Note: the PDK is modified. The flow below ran on IHP SG13G2 with a modified .lib file, in which the cells' delays, pin capacitances and power were randomly rescaled. The results are therefore not those of the original IHP SG13G2. The other PDK files (.lef, .gds, wire RC) are unchanged.

## config.mk

```make
export PLATFORM = ihp-sg13g2
export DESIGN_NAME = board_ctrl_flat
export DESIGN_NICKNAME = d
export VERILOG_FILES = /design/src/rtl/board_ctrl_if.sv /design/src/rtl/board_ctrl.sv /design/src/flat_wrapper.sv
export SDC_FILE = /design/constraint.sdc
export NUM_CORES = 1
export LEC_CHECK = 0
export CORE_MARGIN = 20
export CORE_UTILIZATION = 41
export CTS_CLUSTER_DIAMETER = 40
export DETAILED_ROUTE_END_ITERATION = 7
export DONT_BUFFER_PORTS = 1
export LIB_FILES = /design/modified/sg13g2_stdcell_typ_1p20V_25C.lib
export PLACE_DENSITY_LB_ADDON = 0.05
export SETUP_SLACK_MARGIN = 0.1
export SLEW_MARGIN = 20
export SYNTH_ARGS = -nofsm -noshare
export SYNTH_HDL_FRONTEND = slang
export SYNTH_SLANG_ARGS = --single-unit
export TNS_END_PERCENT = 5
```

## constraint.sdc

```tcl
create_clock -name clk -period 4.95 [get_ports clk]
set_input_delay 1.2375 -clock clk [delete_from_list [all_inputs] [get_ports clk]]
set_output_delay 1.2375 -clock clk [all_outputs]
set_load 0.1 [all_outputs]
```

## src/rtl/board_ctrl_if.sv

```systemverilog
// Request/status bundle between the move requester and board_ctrl.
// undo_req exists only when MOVE_UNDO_EN is defined.
interface board_ctrl_if;
  logic         init_req;
  logic         mv_req;
  logic [5:0]   mv_src;
  logic [5:0]   mv_dst;
  logic [3:0]   mv_piece;
`ifdef MOVE_UNDO_EN
  logic         undo_req;
`endif
  logic         busy;
  logic         ack;
  logic         init_done;
  logic [3:0]   last_capture;
  logic [255:0] board_flat;

  modport master (
    output init_req, mv_req, mv_src, mv_dst, mv_piece,
`ifdef MOVE_UNDO_EN
    output undo_req,
`endif
    input  busy, ack, init_done, last_capture, board_flat
  );

  modport slave (
    input  init_req, mv_req, mv_src, mv_dst, mv_piece,
`ifdef MOVE_UNDO_EN
    input  undo_req,
`endif
    output busy, ack, init_done, last_capture, board_flat
  );
endinterface

```

## src/rtl/board_ctrl.sv

```systemverilog
// 64x4 board register file with a single write port sequencing init load (64 writes), moves (2 writes)
// and optional one-level undo (MOVE_UNDO_EN); ack pulses in DONE, requests only sampled in IDLE.
module board_ctrl (
  input logic         clk,
  input logic         rst,
  board_ctrl_if.slave bus
);
  typedef enum logic [2:0] {
    S_IDLE,
    S_INIT,
    S_MV_DST,
    S_MV_SRC,
    S_DONE
`ifdef MOVE_UNDO_EN
    ,
    S_UNDO_SRC,
    S_UNDO_DST
`endif
  } state_t;

  state_t       state_q, state_d;
  logic [5:0]   cnt_q;
  logic         op_init_q;
  logic [5:0]   src_q, dst_q;
  logic [3:0]   piece_q, capture_q;
  logic [255:0] board_q;
  logic         wr_en;
  logic [5:0]   wr_addr;
  logic [3:0]   wr_dat;
  logic         same_sq;

`ifdef MOVE_UNDO_EN
  logic [5:0]   u_src_q, u_dst_q;
  logic [3:0]   u_piece_q, u_cap_q;
  logic         u_vld_q;
`endif

  assign same_sq = (src_q == dst_q);

  // Back-rank order R N B Q K B N R by file.
  function automatic logic [2:0] back_rank(input logic [2:0] f);
    case (f)
      3'd0, 3'd7: back_rank = 3'd4;
      3'd1, 3'd6: back_rank = 3'd2;
      3'd2, 3'd5: back_rank = 3'd3;
      3'd3:       back_rank = 3'd5;
      default:    back_rank = 3'd6;
    endcase
  endfunction

  function automatic logic [3:0] init_piece(input logic [5:0] sq);
    case (sq[5:3])
      3'd0:    init_piece = {1'b1, back_rank(sq[2:0])};
      3'd1:    init_piece = 4'h9;
      3'd6:    init_piece = 4'h1;
      3'd7:    init_piece = {1'b0, back_rank(sq[2:0])};
      default: init_piece = 4'h0;
    endcase
  endfunction

  always_ff @(posedge clk or negedge rst) begin
    if (!rst) state_q <= S_IDLE;
    else      state_q <= state_d;
  end

  always_comb begin
    state_d = state_q;
    case (state_q)
      S_IDLE: begin
        if (bus.init_req)    state_d = S_INIT;
        else if (bus.mv_req) state_d = S_MV_DST;
`ifdef MOVE_UNDO_EN
        else if (bus.undo_req) state_d = S_UNDO_SRC;
`endif
      end
      S_INIT:     if (cnt_q == 6'd63) state_d = S_DONE;
      S_MV_DST:   state_d = S_MV_SRC;
      S_MV_SRC:   state_d = S_DONE;
`ifdef MOVE_UNDO_EN
      S_UNDO_SRC: state_d = S_UNDO_DST;
      S_UNDO_DST: state_d = S_DONE;
`endif
      S_DONE:     state_d = S_IDLE;
      default:    state_d = S_IDLE;
    endcase
  end

  always_comb begin
    wr_en   = 1'b0;
    wr_addr = cnt_q;
    wr_dat  = 4'h0;
    case (state_q)
      S_INIT: begin
        wr_en  = 1'b1;
        wr_dat = init_piece(cnt_q);
      end
      S_MV_DST: begin
        wr_en   = !same_sq;
        wr_addr = dst_q;
        wr_dat  = piece_q;
      end
      S_MV_SRC: begin
        wr_en   = !same_sq;
        wr_addr = src_q;
      end
`ifdef MOVE_UNDO_EN
      S_UNDO_SRC: begin
        wr_en   = u_vld_q;
        wr_addr = u_src_q;
        wr_dat  = u_piece_q;
      end
      S_UNDO_DST: begin
        wr_en   = u_vld_q;
        wr_addr = u_dst_q;
        wr_dat  = u_cap_q;
      end
`endif
      default: ;
    endcase
  end

  assign bus.busy         = (state_q != S_IDLE);
  assign bus.ack          = (state_q == S_DONE);
  assign bus.init_done    = (state_q == S_DONE) && op_init_q;
  assign bus.last_capture = capture_q;
  assign bus.board_flat   = board_q;

  always_ff @(posedge clk or negedge rst) begin
    if (!rst)       board_q <= '0;
    else if (wr_en) board_q[{wr_addr, 2'b00} +: 4] <= wr_dat;
  end

  always_ff @(posedge clk or negedge rst) begin
    if (!rst) begin
      cnt_q     <= 6'd0;
      op_init_q <= 1'b0;
      src_q     <= 6'd0;
      dst_q     <= 6'd0;
      piece_q   <= 4'h0;
      capture_q <= 4'h0;
`ifdef MOVE_UNDO_EN
      u_src_q   <= 6'd0;
      u_dst_q   <= 6'd0;
      u_piece_q <= 4'h0;
      u_cap_q   <= 4'h0;
      u_vld_q   <= 1'b0;
`endif
    end else begin
      case (state_q)
        S_IDLE: begin
          cnt_q     <= 6'd0;
          op_init_q <= (state_d == S_INIT);
          if (state_d == S_MV_DST) begin
            src_q   <= bus.mv_src;
            dst_q   <= bus.mv_dst;
            piece_q <= bus.mv_piece;
          end
        end
        S_INIT: begin
          cnt_q <= cnt_q + 6'd1;
`ifdef MOVE_UNDO_EN
          if (cnt_q == 6'd63) u_vld_q <= 1'b0;
`endif
        end
        S_MV_DST: if (!same_sq) capture_q <= board_q[{dst_q, 2'b00} +: 4];
`ifdef MOVE_UNDO_EN
        // capture_q already holds the displaced piece from the MV_DST cycle.
        S_MV_SRC: if (!same_sq) begin
          u_src_q   <= src_q;
          u_dst_q   <= dst_q;
          u_piece_q <= board_q[{src_q, 2'b00} +: 4];
          u_cap_q   <= capture_q;
          u_vld_q   <= 1'b1;
        end
        S_UNDO_DST: u_vld_q <= 1'b0;
`endif
        default: ;
      endcase
    end
  end
endmodule

```

## src/flat_wrapper.sv

```systemverilog
// flat-port wrapper written by rule: the top's interface ports become plain ports
module board_ctrl_flat 
  (clk, rst, bus_init_req, bus_mv_req, bus_mv_src, bus_mv_dst, bus_mv_piece, bus_busy, bus_ack, bus_init_done, bus_last_capture, bus_board_flat);
  board_ctrl_if bus_i ();
  input logic clk;
  input logic rst;
  input wire logic [$bits(bus_i.init_req)-1:0] bus_init_req;
  input wire logic [$bits(bus_i.mv_req)-1:0] bus_mv_req;
  input wire logic [$bits(bus_i.mv_src)-1:0] bus_mv_src;
  input wire logic [$bits(bus_i.mv_dst)-1:0] bus_mv_dst;
  input wire logic [$bits(bus_i.mv_piece)-1:0] bus_mv_piece;
  output wire logic [$bits(bus_i.busy)-1:0] bus_busy;
  output wire logic [$bits(bus_i.ack)-1:0] bus_ack;
  output wire logic [$bits(bus_i.init_done)-1:0] bus_init_done;
  output wire logic [$bits(bus_i.last_capture)-1:0] bus_last_capture;
  output wire logic [$bits(bus_i.board_flat)-1:0] bus_board_flat;
  assign bus_i.init_req = bus_init_req;
  assign bus_i.mv_req = bus_mv_req;
  assign bus_i.mv_src = bus_mv_src;
  assign bus_i.mv_dst = bus_mv_dst;
  assign bus_i.mv_piece = bus_mv_piece;
  assign bus_busy = bus_i.busy;
  assign bus_ack = bus_i.ack;
  assign bus_init_done = bus_i.init_done;
  assign bus_last_capture = bus_i.last_capture;
  assign bus_board_flat = bus_i.board_flat;
  board_ctrl u_core (.clk(clk), .rst(rst), .bus(bus_i));
endmodule
```

## ihp-sg13g2_excerpts/config.mk

```make
# Some lines of ihp-sg13g2/config.mk
# The design's config.mk overrides what is set with ?=.
export DONT_USE_CELLS += \
sg13g2_lgcp_1 \
sg13g2_sighold \
sg13g2_slgcp_1 \
sg13g2_dfrbp_2
export CORE_MARGIN ?= 17.5
export PLACE_DENSITY ?= 0.65
export MIN_ROUTING_LAYER    ?= Metal2
export MAX_ROUTING_LAYER    ?= Metal5
```

## ihp-sg13g2_excerpts/tech.lef

```lef
# Some lines of ihp-sg13g2/lef/sg13g2_tech.lef
LAYER Metal2
  TYPE ROUTING ;
  DIRECTION VERTICAL ;
  PITCH 0.48 ;
  WIDTH 0.20 ;
END Metal2
LAYER Metal3
  TYPE ROUTING ;
  DIRECTION HORIZONTAL ;
  PITCH 0.42 ;
  WIDTH 0.20 ;
END Metal3
LAYER Metal4
  TYPE ROUTING ;
  DIRECTION VERTICAL ;
  PITCH 0.48 ;
  WIDTH 0.20 ;
END Metal4
LAYER Metal5
  TYPE ROUTING ;
  DIRECTION HORIZONTAL ;
  PITCH 0.42 ;
  WIDTH 0.20 ;
END Metal5
# Some lines of ihp-sg13g2/lef/sg13g2_stdcell.lef
SITE CoreSite
  CLASS CORE ;
  SIZE 0.48 BY 3.78 ;
END CoreSite
```

## ihp-sg13g2_excerpts/setRC.tcl

```tcl
# Some lines of ihp-sg13g2/setRC.tcl
# kohm/um and pF/um, for estimates until the routed wires are extracted.
set_layer_rc -layer Metal2 -resistance 2.53519E-03 -capacitance 1.69121E-04
set_layer_rc -layer Metal3 -resistance 1.54329E-03 -capacitance 1.82832E-04
set_layer_rc -layer Metal4 -resistance 6.31424E-04 -capacitance 1.66454E-04
set_layer_rc -layer Metal5 -resistance 6.84051E-04 -capacitance 8.57431E-05
set_wire_rc -signal -resistance 2.07259E-03 -capacitance 1.73072E-04
set_wire_rc -clock -resistance 2.48603E-03 -capacitance 1.44812E-04
```

## ihp-sg13g2_excerpts/modified/cells.lib

```liberty
/* modified .lib: these are not the original PDK's values */
/* An excerpt, not the whole library; the values are the modified ones that the flow read. Cells:
   for some kinds of gate, the type with the most total area after synthesis of the first run. Some
   cells of the worst setup path after synthesis of the first run are included. Some of that path's
   arcs have their delay table, with only the index points near the path's slews and loads. Further
   tables are examples, with their first few index points only. Other cells, attributes and tables
   are omitted. */
/* /design/modified/sg13g2_stdcell_typ_1p20V_25C.lib (modified) */
library (sg13g2_stdcell_typ_1p20V_25C) {
  delay_model : table_lookup;
  capacitive_load_unit (1,pf);
  leakage_power_unit : "1pW";
  time_unit : "1ns";
  voltage_unit : "1V";
  nom_voltage : 1.2;
  power_lut_template (POWER_7x7ds1) {
    variable_1 : input_transition_time;
    variable_2 : total_output_net_capacitance;
  }
  lu_table_template (TIMING_DELAY_7x7ds1) {
    variable_1 : input_net_transition;
    variable_2 : total_output_net_capacitance;
  }
  power_lut_template (passive_POWER_7x1ds1) {
    variable_1 : input_transition_time;
  }
  cell (sg13g2_a22oi_1) {
    area : 10.8486;
    cell_leakage_power : 170.804;
    pin (Y) {
      direction : "output";
      function : "!((A1*A2)+(B1*B2))";
      timing () {
        related_pin : "A1";
        timing_sense : negative_unate;
        timing_type : combinational;
        cell_rise (TIMING_DELAY_7x7ds1) {
          index_1 ("0.0186, 0.0966, 0.174");
          index_2 ("0.001, 0.0234");
          values ( \
            "0.0605643, 0.207816", \
            "0.0918714, 0.245119", \
            "0.110489, 0.276168" \
          );
        }
      }
    }
    pin (A1) {
      direction : "input";
      capacitance : 0.00204838;
      rise_capacitance : 0.00203318;
      fall_capacitance : 0.00206359;
    }
    pin (A2) {
      direction : "input";
      capacitance : 0.00204316;
      rise_capacitance : 0.00207706;
      fall_capacitance : 0.00200926;
    }
    pin (B1) {
      direction : "input";
      capacitance : 0.00200499;
      rise_capacitance : 0.00209553;
      fall_capacitance : 0.00191446;
    }
    pin (B2) {
      direction : "input";
      capacitance : 0.00199016;
      rise_capacitance : 0.002032;
      fall_capacitance : 0.00194832;
    }
  }
  cell (sg13g2_and2_1) {
    area : 9.072;
    cell_leakage_power : 202.287;
    pin (X) {
      direction : "output";
      function : "(A*B)";
      timing () {
        related_pin : "B";
        timing_sense : positive_unate;
        timing_type : combinational;
        cell_rise (TIMING_DELAY_7x7ds1) {
          index_1 ("0.0186, 0.0966, 0.174, 0.3294, 0.6408");
          index_2 ("0.0648, 0.108");
          values ( \
            "0.252364, 0.370807", \
            "0.283838, 0.402434", \
            "0.306077, 0.4245", \
            "0.338557, 0.457254", \
            "0.386889, 0.505056" \
          );
        }
      }
    }
    pin (A) {
      direction : "input";
      capacitance : 0.00249171;
      rise_capacitance : 0.00249348;
      fall_capacitance : 0.00248993;
    }
    pin (B) {
      direction : "input";
      capacitance : 0.0024854;
      rise_capacitance : 0.00253771;
      fall_capacitance : 0.00243309;
    }
  }
  cell (sg13g2_buf_1) {
    area : 7.2576;
    cell_leakage_power : 98.1821;
    pin (X) {
      direction : "output";
      function : "A";
    }
    pin (A) {
      direction : "input";
      capacitance : 0.00167491;
      rise_capacitance : 0.00169662;
      fall_capacitance : 0.0016532;
    }
  }
  cell (sg13g2_buf_8) {
    area : 23.5872;
    pin (X) {
      direction : "output";
      function : "A";
      timing () {
        related_pin : "A";
        timing_sense : positive_unate;
        timing_type : combinational;
        cell_fall (TIMING_DELAY_7x7ds1) {
          index_1 ("0.0186, 0.0966, 0.174");
          index_2 ("0.001, 0.1872, 0.312");
          values ( \
            "0.0674537, 0.137585, 0.175803", \
            "0.107212, 0.178638, 0.21692", \
            "0.133683, 0.207424, 0.245722" \
          );
        }
      }
    }
    pin (A) {
      direction : "input";
      capacitance : 0.00633868;
      rise_capacitance : 0.00644455;
      fall_capacitance : 0.00623281;
    }
  }
  cell (sg13g2_dfrbpq_1) {
    area : 48.9888;
    cell_leakage_power : 510.516;
    pin (Q) {
      direction : "output";
      function : "IQ";
      timing () {
        related_pin : "CLK";
        timing_sense : non_unate;
        timing_type : rising_edge;
        cell_fall (TIMING_DELAY_7x7ds1) {
          index_1 ("0.0186, 0.0966");
          index_2 ("0.001, 0.0234, 0.039");
          values ( \
            "0.186685, 0.253033, 0.294915", \
            "0.232192, 0.298692, 0.34074" \
          );
        }
      }
    }
    pin (CLK) {
      direction : "input";
      capacitance : 0.00265889;
      rise_capacitance : 0.00285058;
      fall_capacitance : 0.00243526;
      internal_power () {
        rise_power (passive_POWER_7x1ds1) {
          index_1 ("0.0186, 0.0966");
          values ( \
            "0.00961072, 0.00927463" \
          );
        }
      }
    }
    pin (D) {
      direction : "input";
      capacitance : 0.00136284;
      rise_capacitance : 0.00135315;
      fall_capacitance : 0.00137253;
    }
    pin (RESET_B) {
      direction : "input";
      capacitance : 0.00488319;
      rise_capacitance : 0.00489273;
      fall_capacitance : 0.00487524;
    }
    ff (IQ,IQN) {
      clear : "RESET_B'";
      clocked_on : "CLK";
      next_state : "D";
    }
  }
  cell (sg13g2_inv_1) {
    area : 5.4432;
    cell_leakage_power : 88.2045;
    pin (Y) {
      direction : "output";
      function : "!(A)";
      timing () {
        related_pin : "A";
        timing_sense : negative_unate;
        timing_type : combinational;
        cell_rise (TIMING_DELAY_7x7ds1) {
          index_1 ("0.0186, 0.0966, 0.174");
          index_2 ("0.001, 0.0234, 0.039");
          values ( \
            "0.0170687, 0.0704644, 0.106354", \
            "0.0330617, 0.105725, 0.143044", \
            "0.0410512, 0.133655, 0.175327" \
          );
        }
      }
    }
    pin (A) {
      direction : "input";
      capacitance : 0.00189252;
      rise_capacitance : 0.00192667;
      fall_capacitance : 0.00185837;
    }
  }
  cell (sg13g2_mux2_1) {
    area : 18.144;
    cell_leakage_power : 165.047;
    pin (X) {
      direction : "output";
      function : "(!S*A0)+(S*A1)";
      timing () {
        related_pin : "A0";
        timing_sense : positive_unate;
        timing_type : combinational;
        cell_rise (TIMING_DELAY_7x7ds1) {
          index_1 ("0.0186, 0.0966");
          index_2 ("0.001, 0.0234, 0.039");
          values ( \
            "0.104979, 0.198819, 0.257803", \
            "0.152169, 0.246451, 0.305563" \
          );
        }
      }
      internal_power () {
        related_pin : "S";
        rise_power (POWER_7x7ds1) {
          index_1 ("0.0186, 0.0966, 0.174");
          index_2 ("0.001, 0.0234, 0.039");
          values ( \
            "0.0061722, 0.00643101, 0.00644971", \
            "0.00611009, 0.00635578, 0.00639549", \
            "0.00608888, 0.00628642, 0.0063283" \
          );
        }
      }
    }
    pin (A0) {
      direction : "input";
      capacitance : 0.00216883;
      rise_capacitance : 0.00220195;
      fall_capacitance : 0.0021357;
    }
    pin (A1) {
      direction : "input";
      capacitance : 0.00225;
      rise_capacitance : 0.00228298;
      fall_capacitance : 0.00221701;
    }
    pin (S) {
      direction : "input";
      capacitance : 0.00393924;
      rise_capacitance : 0.00397534;
      fall_capacitance : 0.00390314;
    }
  }
  cell (sg13g2_nand3_1) {
    area : 9.072;
    cell_leakage_power : 82.8256;
    pin (Y) {
      direction : "output";
      function : "!(A*B*C)";
      timing () {
        related_pin : "A";
        timing_sense : negative_unate;
        timing_type : combinational;
        cell_rise (TIMING_DELAY_7x7ds1) {
          index_1 ("0.0186, 0.0966, 0.174");
          index_2 ("0.001, 0.0234");
          values ( \
            "0.028949, 0.101008", \
            "0.0557024, 0.149576", \
            "0.068978, 0.188171" \
          );
        }
      }
    }
    pin (A) {
      direction : "input";
      capacitance : 0.00224622;
      rise_capacitance : 0.00227428;
      fall_capacitance : 0.00221816;
    }
    pin (B) {
      direction : "input";
      capacitance : 0.0023474;
      rise_capacitance : 0.00242963;
      fall_capacitance : 0.00226517;
    }
    pin (C) {
      direction : "input";
      capacitance : 0.00232375;
      rise_capacitance : 0.0024182;
      fall_capacitance : 0.00222931;
    }
  }
  cell (sg13g2_nor2_1) {
    area : 7.2576;
    cell_leakage_power : 67.168;
    pin (Y) {
      direction : "output";
      function : "!(A+B)";
      timing () {
        related_pin : "A";
        timing_sense : negative_unate;
        timing_type : combinational;
        cell_rise (TIMING_DELAY_7x7ds1) {
          index_1 ("0.0186, 0.0966, 0.174");
          index_2 ("0.001, 0.0234, 0.039");
          values ( \
            "0.0532738, 0.219605, 0.333624", \
            "0.0833255, 0.259131, 0.373534", \
            "0.0996544, 0.293619, 0.409481" \
          );
        }
      }
    }
    pin (A) {
      direction : "input";
      capacitance : 0.00206766;
      rise_capacitance : 0.00204828;
      fall_capacitance : 0.00208704;
    }
    pin (B) {
      direction : "input";
      capacitance : 0.00198496;
      rise_capacitance : 0.00203508;
      fall_capacitance : 0.00193483;
    }
  }
  cell (sg13g2_o21ai_1) {
    area : 9.072;
    cell_leakage_power : 105.111;
    pin (Y) {
      direction : "output";
      function : "!((A1+A2)*B1)";
      timing () {
        related_pin : "A1";
        timing_sense : negative_unate;
        timing_type : combinational;
        cell_rise (TIMING_DELAY_7x7ds1) {
          index_1 ("0.0186, 0.0966, 0.174");
          index_2 ("0.001, 0.0234");
          values ( \
            "0.0768677, 0.257171", \
            "0.109651, 0.294437", \
            "0.130967, 0.32633" \
          );
        }
      }
      internal_power () {
        related_pin : "B1";
        rise_power (POWER_7x7ds1) {
          index_1 ("0.0186, 0.0966");
          index_2 ("0.001, 0.0234, 0.039");
          values ( \
            "0.000966638, 0.00125977, 0.00125542", \
            "0.000879099, 0.00112505, 0.00114729" \
          );
        }
      }
    }
    pin (A1) {
      direction : "input";
      capacitance : 0.00266352;
      rise_capacitance : 0.0027367;
      fall_capacitance : 0.00259035;
    }
    pin (A2) {
      direction : "input";
      capacitance : 0.00263907;
      rise_capacitance : 0.00278676;
      fall_capacitance : 0.00249139;
    }
    pin (B1) {
      direction : "input";
      capacitance : 0.00253561;
      rise_capacitance : 0.0026067;
      fall_capacitance : 0.00246452;
    }
  }
  cell (sg13g2_or3_1) {
    area : 12.7008;
    cell_leakage_power : 120.704;
    pin (X) {
      direction : "output";
      function : "(A+B+C)";
      timing () {
        related_pin : "A";
        timing_sense : positive_unate;
        timing_type : combinational;
        cell_rise (TIMING_DELAY_7x7ds1) {
          index_1 ("0.0186, 0.0966");
          index_2 ("0.001, 0.0234");
          values ( \
            "0.0568096, 0.116333", \
            "0.092789, 0.15266" \
          );
        }
      }
    }
    pin (A) {
      direction : "input";
      capacitance : 0.00176408;
      rise_capacitance : 0.00177127;
      fall_capacitance : 0.00175689;
    }
    pin (B) {
      direction : "input";
      capacitance : 0.00171879;
      rise_capacitance : 0.00174378;
      fall_capacitance : 0.0016938;
    }
    pin (C) {
      direction : "input";
      capacitance : 0.00163409;
      rise_capacitance : 0.00169959;
      fall_capacitance : 0.00156861;
    }
  }
  cell (sg13g2_xnor2_1) {
    area : 14.5152;
    cell_leakage_power : 144.128;
    pin (Y) {
      direction : "output";
      function : "!(A^B)";
      timing () {
        related_pin : "A";
        timing_sense : non_unate;
        timing_type : combinational;
        cell_rise (TIMING_DELAY_7x7ds1) {
          index_1 ("0.0186, 0.0966, 0.174");
          index_2 ("0.001, 0.0234, 0.039");
          values ( \
            "0.0522203, 0.178958, 0.265293", \
            "0.0786603, 0.20984, 0.296524", \
            "0.0950853, 0.236512, 0.323945" \
          );
        }
      }
    }
    pin (A) {
      direction : "input";
      capacitance : 0.00489096;
      rise_capacitance : 0.00491983;
      fall_capacitance : 0.00486208;
    }
    pin (B) {
      direction : "input";
      capacitance : 0.00442683;
      rise_capacitance : 0.00444536;
      fall_capacitance : 0.0044083;
    }
  }
}
```

(results with the modified .lib)
-- Word level (Yosys, flattened, before mapping)
Cells that the tools add are included.
- memory bits (read-only): 0
- latch bits: 0
- word-level logic and storage cells: 55
- memories: 0
- output and inout port bits: 263
- register bits: 286
- bits in writable memories: 0
- reductions and logical operators: 13
- muxes and demuxes: 11
- bitwise operators: 1
- shifts and indexed selects: 3
- $lt $le $gt $ge: 0
- divide/modulo/power cells: 0
- eq/ne operators: 17
- multipliers: 0
- add/sub/neg operators: 2
- operator list (cell ; count):
    bitwise mux 256 bit ; 1
    variable shift 4 x 10 -> 256 bit (first input constant) ; 1
    indexed part select 256 x 9 -> 4 bit ; 1
    indexed part select 4 x 10 -> 256 bit ; 1
    one-hot mux 3 bit (4 select lines) ; 2
    one-hot mux 6 bit (2 select lines) ; 2
    == test 3 bit (second input constant) ; 6
    one-hot mux 4 bit (4 select lines) ; 1
    == test 3 x 2 -> 1 bit (second input constant) ; 5
    == test 3 x 1 -> 1 bit (second input constant) ; 4
    negation 8 -> 10 bit ; 1
    zero test 3 bit ; 3
    two-way mux 3 bit ; 3
    one-hot mux 4 bit (2 select lines) ; 1
    OR reduction 2 bit ; 4
    adder 6 x 1 -> 6 bit (second input constant) ; 1
    == test 6 bit ; 1
    == test 6 bit (second input constant) ; 1
    AND reduction 2 bit ; 2
    nonzero test 3 bit ; 1
    one-hot mux 1 bit (2 select lines) ; 1
    nonzero test 2 bit ; 1
    logical AND 1 bit ; 1
    zero test 1 bit ; 1
    inverter 1 bit ; 1

-- Longest topological paths before layout
Gate-level depths: netlist of the first run.
- depth in word-level cells: 7
- depth in mapped cells: 13
- gate-level depth less buffers: 6

-- Worst setup path after synthesis of the first run
Ideal clock, no wire load.
- kind: reg-to-output
- start: register u_core.state_q[0]
- end: output port bus_init_done
- slack: 2.481 ns
- cell stages (with the launch flop): 5
- arrival: 1.231 ns
- cells stage by stage: dfrbpq_1 buf_8 nor2_1 and2_1 and2_1
- cells in the longest elaborated chain, start to end: 2
- RTL lines (item ; RTL line ; RTL):
    start: declaration ; board_ctrl.sv:21 ; state_t state_q, state_d;
    start signal: assignment ; board_ctrl.sv:63 ; else state_q <= state_d;
    == test 3 bit ; n/a ;
    via bus_ack ; flat_wrapper.sv:13 ; output wire logic [$bits(bus_i.ack)-1:0] bus_ack;
    logical AND 1 bit ; board_ctrl.sv:124 ; assign bus.init_done = (state_q == S_DONE) && op_init_q;
    end: declaration ; flat_wrapper.sv:14 ; output wire logic [$bits(bus_i.init_done)-1:0] bus_init_done;
The timed path passes the listed nets, and every way through them passes these cells.

-- Worst setup path after layout of the first run
Ends and elaborated chain as after synthesis.

-- The excerpt's cells in the synthesized netlist of the first run
- instances and area (cell type ; count ; total area (sq um)):
    dfrbpq_1 ; 286 ; 14010.8
    mux2_1 ; 260 ; 4717.4
    o21ai_1 ; 98 ; 889.1
    buf_1 ; 70 ; 508.0
    nor2_1 ; 53 ; 384.7
    buf_8 ; 15 ; 353.8
    nand3_1 ; 31 ; 281.2
    a22oi_1 ; 11 ; 119.3
    xnor2_1 ; 8 ; 116.1
    inv_1 ; 17 ; 92.5
    or3_1 ; 7 ; 88.9
    and2_1 ; 9 ; 81.6
    other types (25) ; 302 ; 5120.2
    total ; 1167 ; 26763.8

-- Worst setup path after synthesis of the first run, arc by arc
Ideal clock, no wire load.
- kind: reg-to-output
- launch clock arrival: 0.0000 ns
- arcs (cell type ; timing arc ; transitions ; input transition (ns) ; fanout ; load capacitance (pF) ; arc delay (ns)):
    dfrbpq_1 ; CLK->Q ; rise->fall ; 0.0000 ; 2 ; 0.0101 ; 0.2029
    buf_8 ; A->X ; fall->fall ; 0.0492 ; 10 ; 0.0292 ; 0.0938
    nor2_1 ; A->Y ; fall->rise ; 0.0294 ; 3 ; 0.0066 ; 0.0994
    and2_1 ; B->X ; rise->rise ; 0.0930 ; 2 ; 0.1025 ; 0.3860
    and2_1 ; B->X ; rise->rise ; 0.4186 ; 1 ; 0.1000 ; 0.4490
- arrival: 1.2310 ns
- required time: 3.7125 ns
- slack: 2.4815 ns

(results with the modified .lib)
==> results of run 1 <==
## path summary, 6_finish.rpt
kind,from,endpoint,slack [ns]
max,u_core.state_q[0]$_DFF_PN0_,bus_init_done,1.84
min,u_core.state_q[2]$_DFF_PN0_,u_core.state_q[0]$_DFF_PN0_,0.33
max reg2reg,u_core.state_q[0]$_DFF_PN0_,u_core.bus.board_flat[156]$_DFFE_PN0P_,2.23
min reg2reg,u_core.state_q[2]$_DFF_PN0_,u_core.state_q[0]$_DFF_PN0_,0.33
max in group asynchronous,rst,u_core.bus.board_flat[208]$_DFFE_PN0P_,3.29
min in group asynchronous,rst,u_core.op_init_q$_DFFE_PN0P_,1.04
## where the power goes
part	switching, mW	total (mW)	internal (mW)
clock network	0.949	3.95	3.00
logic	1.27	2.17	0.903
registers	1.98	5.38	3.40
## through the flow
step	std cells	hold WS (ns)	setup slack (ns)
after global placement	1125	0.3374	2.235
final	1264	0.3327	1.836
after floorplan	1167	0.3707	2.482
after CTS	1264	0.3331	1.761
after global routing	1264	0.3582	1.658
after detailed placement	1125	0.3281	2.211
## cell usage after synthesis
cell type | count | area (sq um)
dfrbpq_1 | 286 | 14010
mux2_1 | 260 | 4717
o21ai_1 | 98 | 889.1
buf_1 | 70 | 508.0
mux4_1 | 66 | 2515
nor2_1 | 53 | 384.7
buf_2 | 41 | 372.0
nand3_1 | 31 | 281.2
nand2b_1 | 25 | 226.8
nor3_1 | 23 | 208.7
nor3_2 | 20 | 326.6
nand2_1 | 19 | 137.9
inv_1 | 17 | 92.53
nor2b_1 | 16 | 145.2
buf_8 | 15 | 353.8
nand2_2 | 13 | 141.5
a22oi_1 | 11 | 119.3
buf_4 | 11 | 159.7
nor2_2 | 10 | 108.9
and2_1 | 9 | 81.65
nor4_1 | 9 | 97.98
a21oi_1 | 8 | 72.58
xnor2_1 | 8 | 116.1
or3_1 | 7 | 88.91
nand3b_1 | 6 | 76.20
a21o_1 | 5 | 63.50
or2_1 | 5 | 45.36
or4_1 | 5 | 72.58
mux2_2 | 4 | 79.83
nor4_2 | 4 | 87.09
a221oi_1 | 3 | 43.55
nand4_1 | 3 | 32.66
nor2b_2 | 2 | 25.40
and4_1 | 1 | 14.52
buf_16 | 1 | 45.36
inv_2 | 1 | 7.258
nand2b_2 | 1 | 14.52
## worst max-delay path, delay by kind of cell, from the launching register on
kind          cells  cell delay (ns)
simple gates      3             1.06
flops             1             0.27
buf+inv           1             0.16
## cell type report
class / count / area (sq um) / area share
multi-input cells: 725 / 11210 / 0.3588
inverters: 18 / 99.79 / 0.003192
flip-flops and latches: 286 / 14010 / 0.4482
clock inverters: 11 / 134.3 / 0.004295
repair buffers: 96 / 696.7 / 0.02229
clock buffers: 128 / 5104 / 0.1633
## sequential cells by signal, indices dropped and copies added (netlist names)
name,cells
u_core.bus.board_flat,256
u_core.bus.last_capture,4
u_core.cnt_q,6
u_core.dst_q,6
u_core.op_init_q,1
u_core.piece_q,4
u_core.src_q,6
u_core.state_q,3
## routing by layer
metal | track usage | vias to the layer above | share of wire
Metal5 | 0 | - | 0.00045
Metal4 | 0.0007787 | 2 | 0.016
Metal3 | 0.1860 | 144 | 0.48
Metal2 | 0.2507 | 4842 | 0.50
Metal1 | - | 4649 | -
## logic make-up after synthesis
kind of cell | after synthesis | synth area share
mux | 330 | 0.2732
flops | 286 | 0.5235
simple gates | 262 | 0.09708
buf+inv | 156 | 0.05749
compound gates | 125 | 0.04439
xor+xnor | 8 | 0.004339
==> reports/results.ini, run 1 <==
[outcome]
status=finished, violations left
violations=fanout limit

[cells_and_area]
design_area_sq_um=31260
num_antenna_cells=0
final_nets=1232
drive_gt1_frac=0.1535
fill_cells=3348
area_delta_synth_final_pct=16.80
layout_common_cells=286 x dfrbpq_1, 260 x mux2_1, 102 x buf_16, 98 x o21ai_1, 96 x buf_1
finish.utilization=0.4916
layout_commonest_cell=dfrbpq_1

[power_and_ir_drop]
p_per_area_nw_per_um2=367.8
p_total_mw=11.50
p_leak_nw=2579
peakVddDrop_mv=3.818

[min_path]
min_path_cells=1
hp-class=reg -> reg

[routing]
viasPerCell=7.624
drt-total-wl_microns=73510
route.metal4.wl_microns=1158
vias=9637
wire_per_inst_microns=58.15
wl_metal2_microns=36890
route.metal3.wl_microns=35430
antenna_left=0
drc_errors=0
drt_pass1_iterations=4
drt-initial-drc-count=577

[synthesis]
ys_ff_latch=286
ys_types=37
ys_seq_area_frac=0.5235
ys_warn_count=1
synth.cell_area_sq_um=26760
synthCells=1167
synthesis.nets=1187
syn_avg_cell_area_sq_um=22.93

[global_routing]
grt_pass1_wl_microns=100700
grt_pass1_vias=10307
antenna_found_initial=0
track_usage=0.1078
grt_overflow=0
grt_max_degree=287

[placed_design]
gp_congestion=0.5525
dp_hpwl_microns=56720
post_dp_cell_area_sq_um=26020
portBuffers=0

[clock_tree]
path_clk_slew_ns=0.02
ctsHoldBuffers=0
htreeDepth=4
clk_latency_ns=0.39
clockRootBuffer=buf_8
cts.sinks=286
numCtsBuffers=85
post-cts-setup-buffer-count=0
cts_buffer_depth=3
cts_tree=done
cts_resized=0

[floorplanning]
fp.dieH_microns=295.5
taps=0
fp.dieW_microns=295.5
num_io_pins=283
floorplan.initialDensity=0.4209
rows=66
dieArea_sq_um=87320
coreArea_sq_um=63590

[critical_path]
critPathArrivalTime_ns=1.88
max_stage_delay_ns=0.46
crit_chain=buf_1 -> nor2_1 -> and2_1 -> and2_1
end_kind=output port
critPathKind=reg -> out
worst_setup_path_start_kind=register
slowest_stage=and2_1
path_max_fanout=8
cp_common_cell=and2_1
reg2reg_depth=7
worstPathRequired_ns=3.71

[timing]
finalSetupViolCount=0
tightest_slew_ns=0.8294
clock_skew_ns=0.007201
slew_headroom=0.6692
post-route-min-period_ns=3.114
rsz0062_at_grt=false
fin_tns_setup_ns=0
drv_fanout=1
slew_viol_final=0
fmax_mhz=321.1
finalHoldViolCount=0
finalCritPeriodShare=0.6291

[job]
drv_cap=0

Note: power is estimated with default switching activity, not from simulation.
==> run 2, diff against run 1 <==
clock period = 2.8 ns   (was 4.95 ns; I/O delays follow)
(results with the modified .lib)
==> run 2 against run 1 <==
Against the previous run:
- the flow still finishes with violations (fanout limit)
- utilization is 1.0 points higher
- clock-buffer cell count decreased by 2
- sequential cell count is the same
- critical path depth increased by 4
- clock power up 75%
- global-route usage increased by 0.25 points
- sequential share of layout area decreased by 0.90 points
- design area is 2.0% higher
- largest cell class unchanged
- largest power group unchanged
==> reports/results.ini, run 2 (synthesized netlist as in run 1, its figures left out) <==
[outcome]
status=finished, violations left
violations=fanout limit

[global_routing]
grt_pass1_wl_microns=103500  ; +2.7%
grt_pass1_vias=10736  ; +4.2%
track_usage=0.1104  ; +0.002518
grt_max_degree=287  ; unchanged
antenna_found_initial=0  ; unchanged
grt_overflow=0  ; unchanged

[critical_path]
r2r-end=u_core.bus.board_flat[135]$_DFFE_PN0P_
critPathArrivalTime_ns=2.76  ; +0.88 ns
reg2reg_depth=8  ; +1
worst_setup_path_start_kind=register
ff2ff_setup_slack_ns=0.26  ; -1.97 ns
critPathKind=reg -> reg
worstReg2RegStart=u_core.dst_q[2]$_DFFE_PN0P_
end_kind=register
worstPathRequired_ns=3.02  ; -0.69 ns
path_max_fanout=8  ; unchanged

[timing]
finalCritPeriodShare=0.9056
slew_headroom=0.7317  ; +0.06244
fmax_mhz=394.4
finalHoldViolCount=0  ; unchanged
clock_skew_ns=0.007951  ; +0.0007497 ns
tightest_slew_ns=0.6728  ; -0.1566 ns
rsz0062_at_grt=false
post-route-min-period_ns=2.536
fin_tns_setup_ns=0  ; unchanged
finalSetupViolCount=0  ; unchanged
slew_viol_final=0  ; unchanged
drv_fanout=1  ; unchanged

[floorplanning]
floorplan.initialDensity=0.4209  ; unchanged
coreArea_sq_um=63590  ; unchanged
fp.dieW_microns=295.5  ; unchanged
fp.dieH_microns=295.5  ; unchanged
num_io_pins=283  ; unchanged
dieArea_sq_um=87320  ; unchanged
taps=0  ; unchanged
rows=66  ; unchanged

[power_and_ir_drop]
p_leak_nw=2523  ; -2.2%
p_per_area_nw_per_um2=641.6  ; +74%
p_total_mw=20.47  ; +78%
peakVddDrop_mv=11.32  ; +200%

[routing]
viasPerCell=7.359  ; -3.5%
drt_pass1_iterations=4  ; unchanged
wire_per_inst_microns=55.13  ; -5.2%
vias=9994  ; +3.7%
drt-total-wl_microns=74860  ; +1.8%
drc_errors=0  ; unchanged
antenna_left=0  ; unchanged
drt-initial-drc-count=657  ; +14%

[min_path]
hp-class=reg -> reg
min_path_cells=1  ; unchanged
hp-start=u_core.op_init_q$_DFFE_PN0P_
whs_endpoint=u_core.op_init_q$_DFFE_PN0P_

[clock_tree]
clk_latency_ns=0.39  ; about the same
path_clk_slew_ns=0.02  ; about the same
cts_resized=0  ; unchanged
htreeDepth=4  ; unchanged
cts_tree=done
post-cts-setup-buffer-count=0  ; unchanged
ctsHoldBuffers=0  ; unchanged
cts_buffer_depth=3  ; unchanged
numCtsBuffers=86  ; +1.2%
cts.sinks=286  ; unchanged
clockRootBuffer=buf_8

[job]
drv_cap=0  ; unchanged

[cells_and_area]
final_nets=1323  ; +7.4%
num_antenna_cells=0  ; unchanged
drive_gt1_frac=0.1480  ; -0.005469
layout_common_cells=286 x dfrbpq_1, 260 x mux2_1, 183 x buf_1, 99 x buf_16, 98 x o21ai_1
layout_commonest_cell=dfrbpq_1
area_delta_synth_final_pct=19.19
finish.utilization=0.5017  ; +0.01004
largest_reg_flops=256  ; unchanged
design_area_sq_um=31900  ; +2.0%
instances_no_fill=1358  ; +7.4%

[placed_design]
post_dp_cell_area_sq_um=26680  ; +2.5%
placedCellCount=1215  ; +8.0%
portBuffers=0  ; unchanged
dp_hpwl_microns=58180  ; +2.6%
gp_congestion=0.5606  ; +1.5%

-- run 2: worst max path at each step --
stage | from | endpoint | slack [ns] | depth (start not counted)
floorplan | u_core.state_q[1]$_DFF_PN0_ | u_core.bus.board_flat[133]$_DFFE_PN0P_ | 0.68 | 11
global placement | u_core.dst_q[1]$_DFFE_PN0P_ | u_core.bus.last_capture[0]$_DFFE_PN0P_ | 0.27 | 10
detailed placement | u_core.dst_q[2]$_DFFE_PN0P_ | u_core.bus.board_flat[31]$_DFFE_PN0P_ | 0.28 | 9
CTS | u_core.dst_q[2]$_DFFE_PN0P_ | u_core.bus.last_capture[1]$_DFFE_PN0P_ | 0.29 | 7
global route | u_core.dst_q[2]$_DFFE_PN0P_ | u_core.bus.board_flat[29]$_DFFE_PN0P_ | 0.12 | 9
finish | u_core.dst_q[2]$_DFFE_PN0P_ | u_core.bus.board_flat[135]$_DFFE_PN0P_ | 0.26 | 8
-- run 2: worst max-delay path, cell delays in order (launching register included) --
cell and delay (ns):
dfrbpq_1 0.32, buf_1 0.38, xnor2_1 0.14, nand2_1 0.08, or3_1 0.16, nand3b_1 0.33, buf_1 0.25, nor4_2 0.38
mux2_1 0.33
-- run 2: power by group --
part           internal, mW  total [mW]  switching, mW
Sequential             6.01        8.67           2.66
Clock                  5.23        6.91           1.67
Combinational          1.71        4.89           3.18
Total                  13.0        20.5           7.50
-- run 2: per-layer routing --
layer / vias to the layer above / routed length (microns) / GRT usage
Metal1: 4832 / - / -
Metal2: 5010 / 37390 / 0.2554
Metal3: 152 / 36520 / 0.1918
Metal4: 0 / 944 / 0
Metal5: - / 0 / 0
-- run 2: cell type report --
class                           count  area [sq um]
Fill cell                        3374         31690
Sequential cell                   286         14010
Multi-Input combinational cell    725         11210
Clock buffer                      126          5019
Timing Repair Buffer              186          1355
Clock inverter                     17         199.6
Inverter                           18         99.79
-- run 2: per-stage QoR --
| stage | worst slack, ns | hold slack (ns) |
|---|---|---|
| after floorplan | 0.6816 | 0.3707 |
| after global placement | 0.2732 | 0.3920 |
| after detailed placement | 0.2820 | 0.3981 |
| after CTS | 0.2869 | 0.4108 |
| after global routing | 0.1230 | 0.4248 |
| final | 0.2643 | 0.4097 |
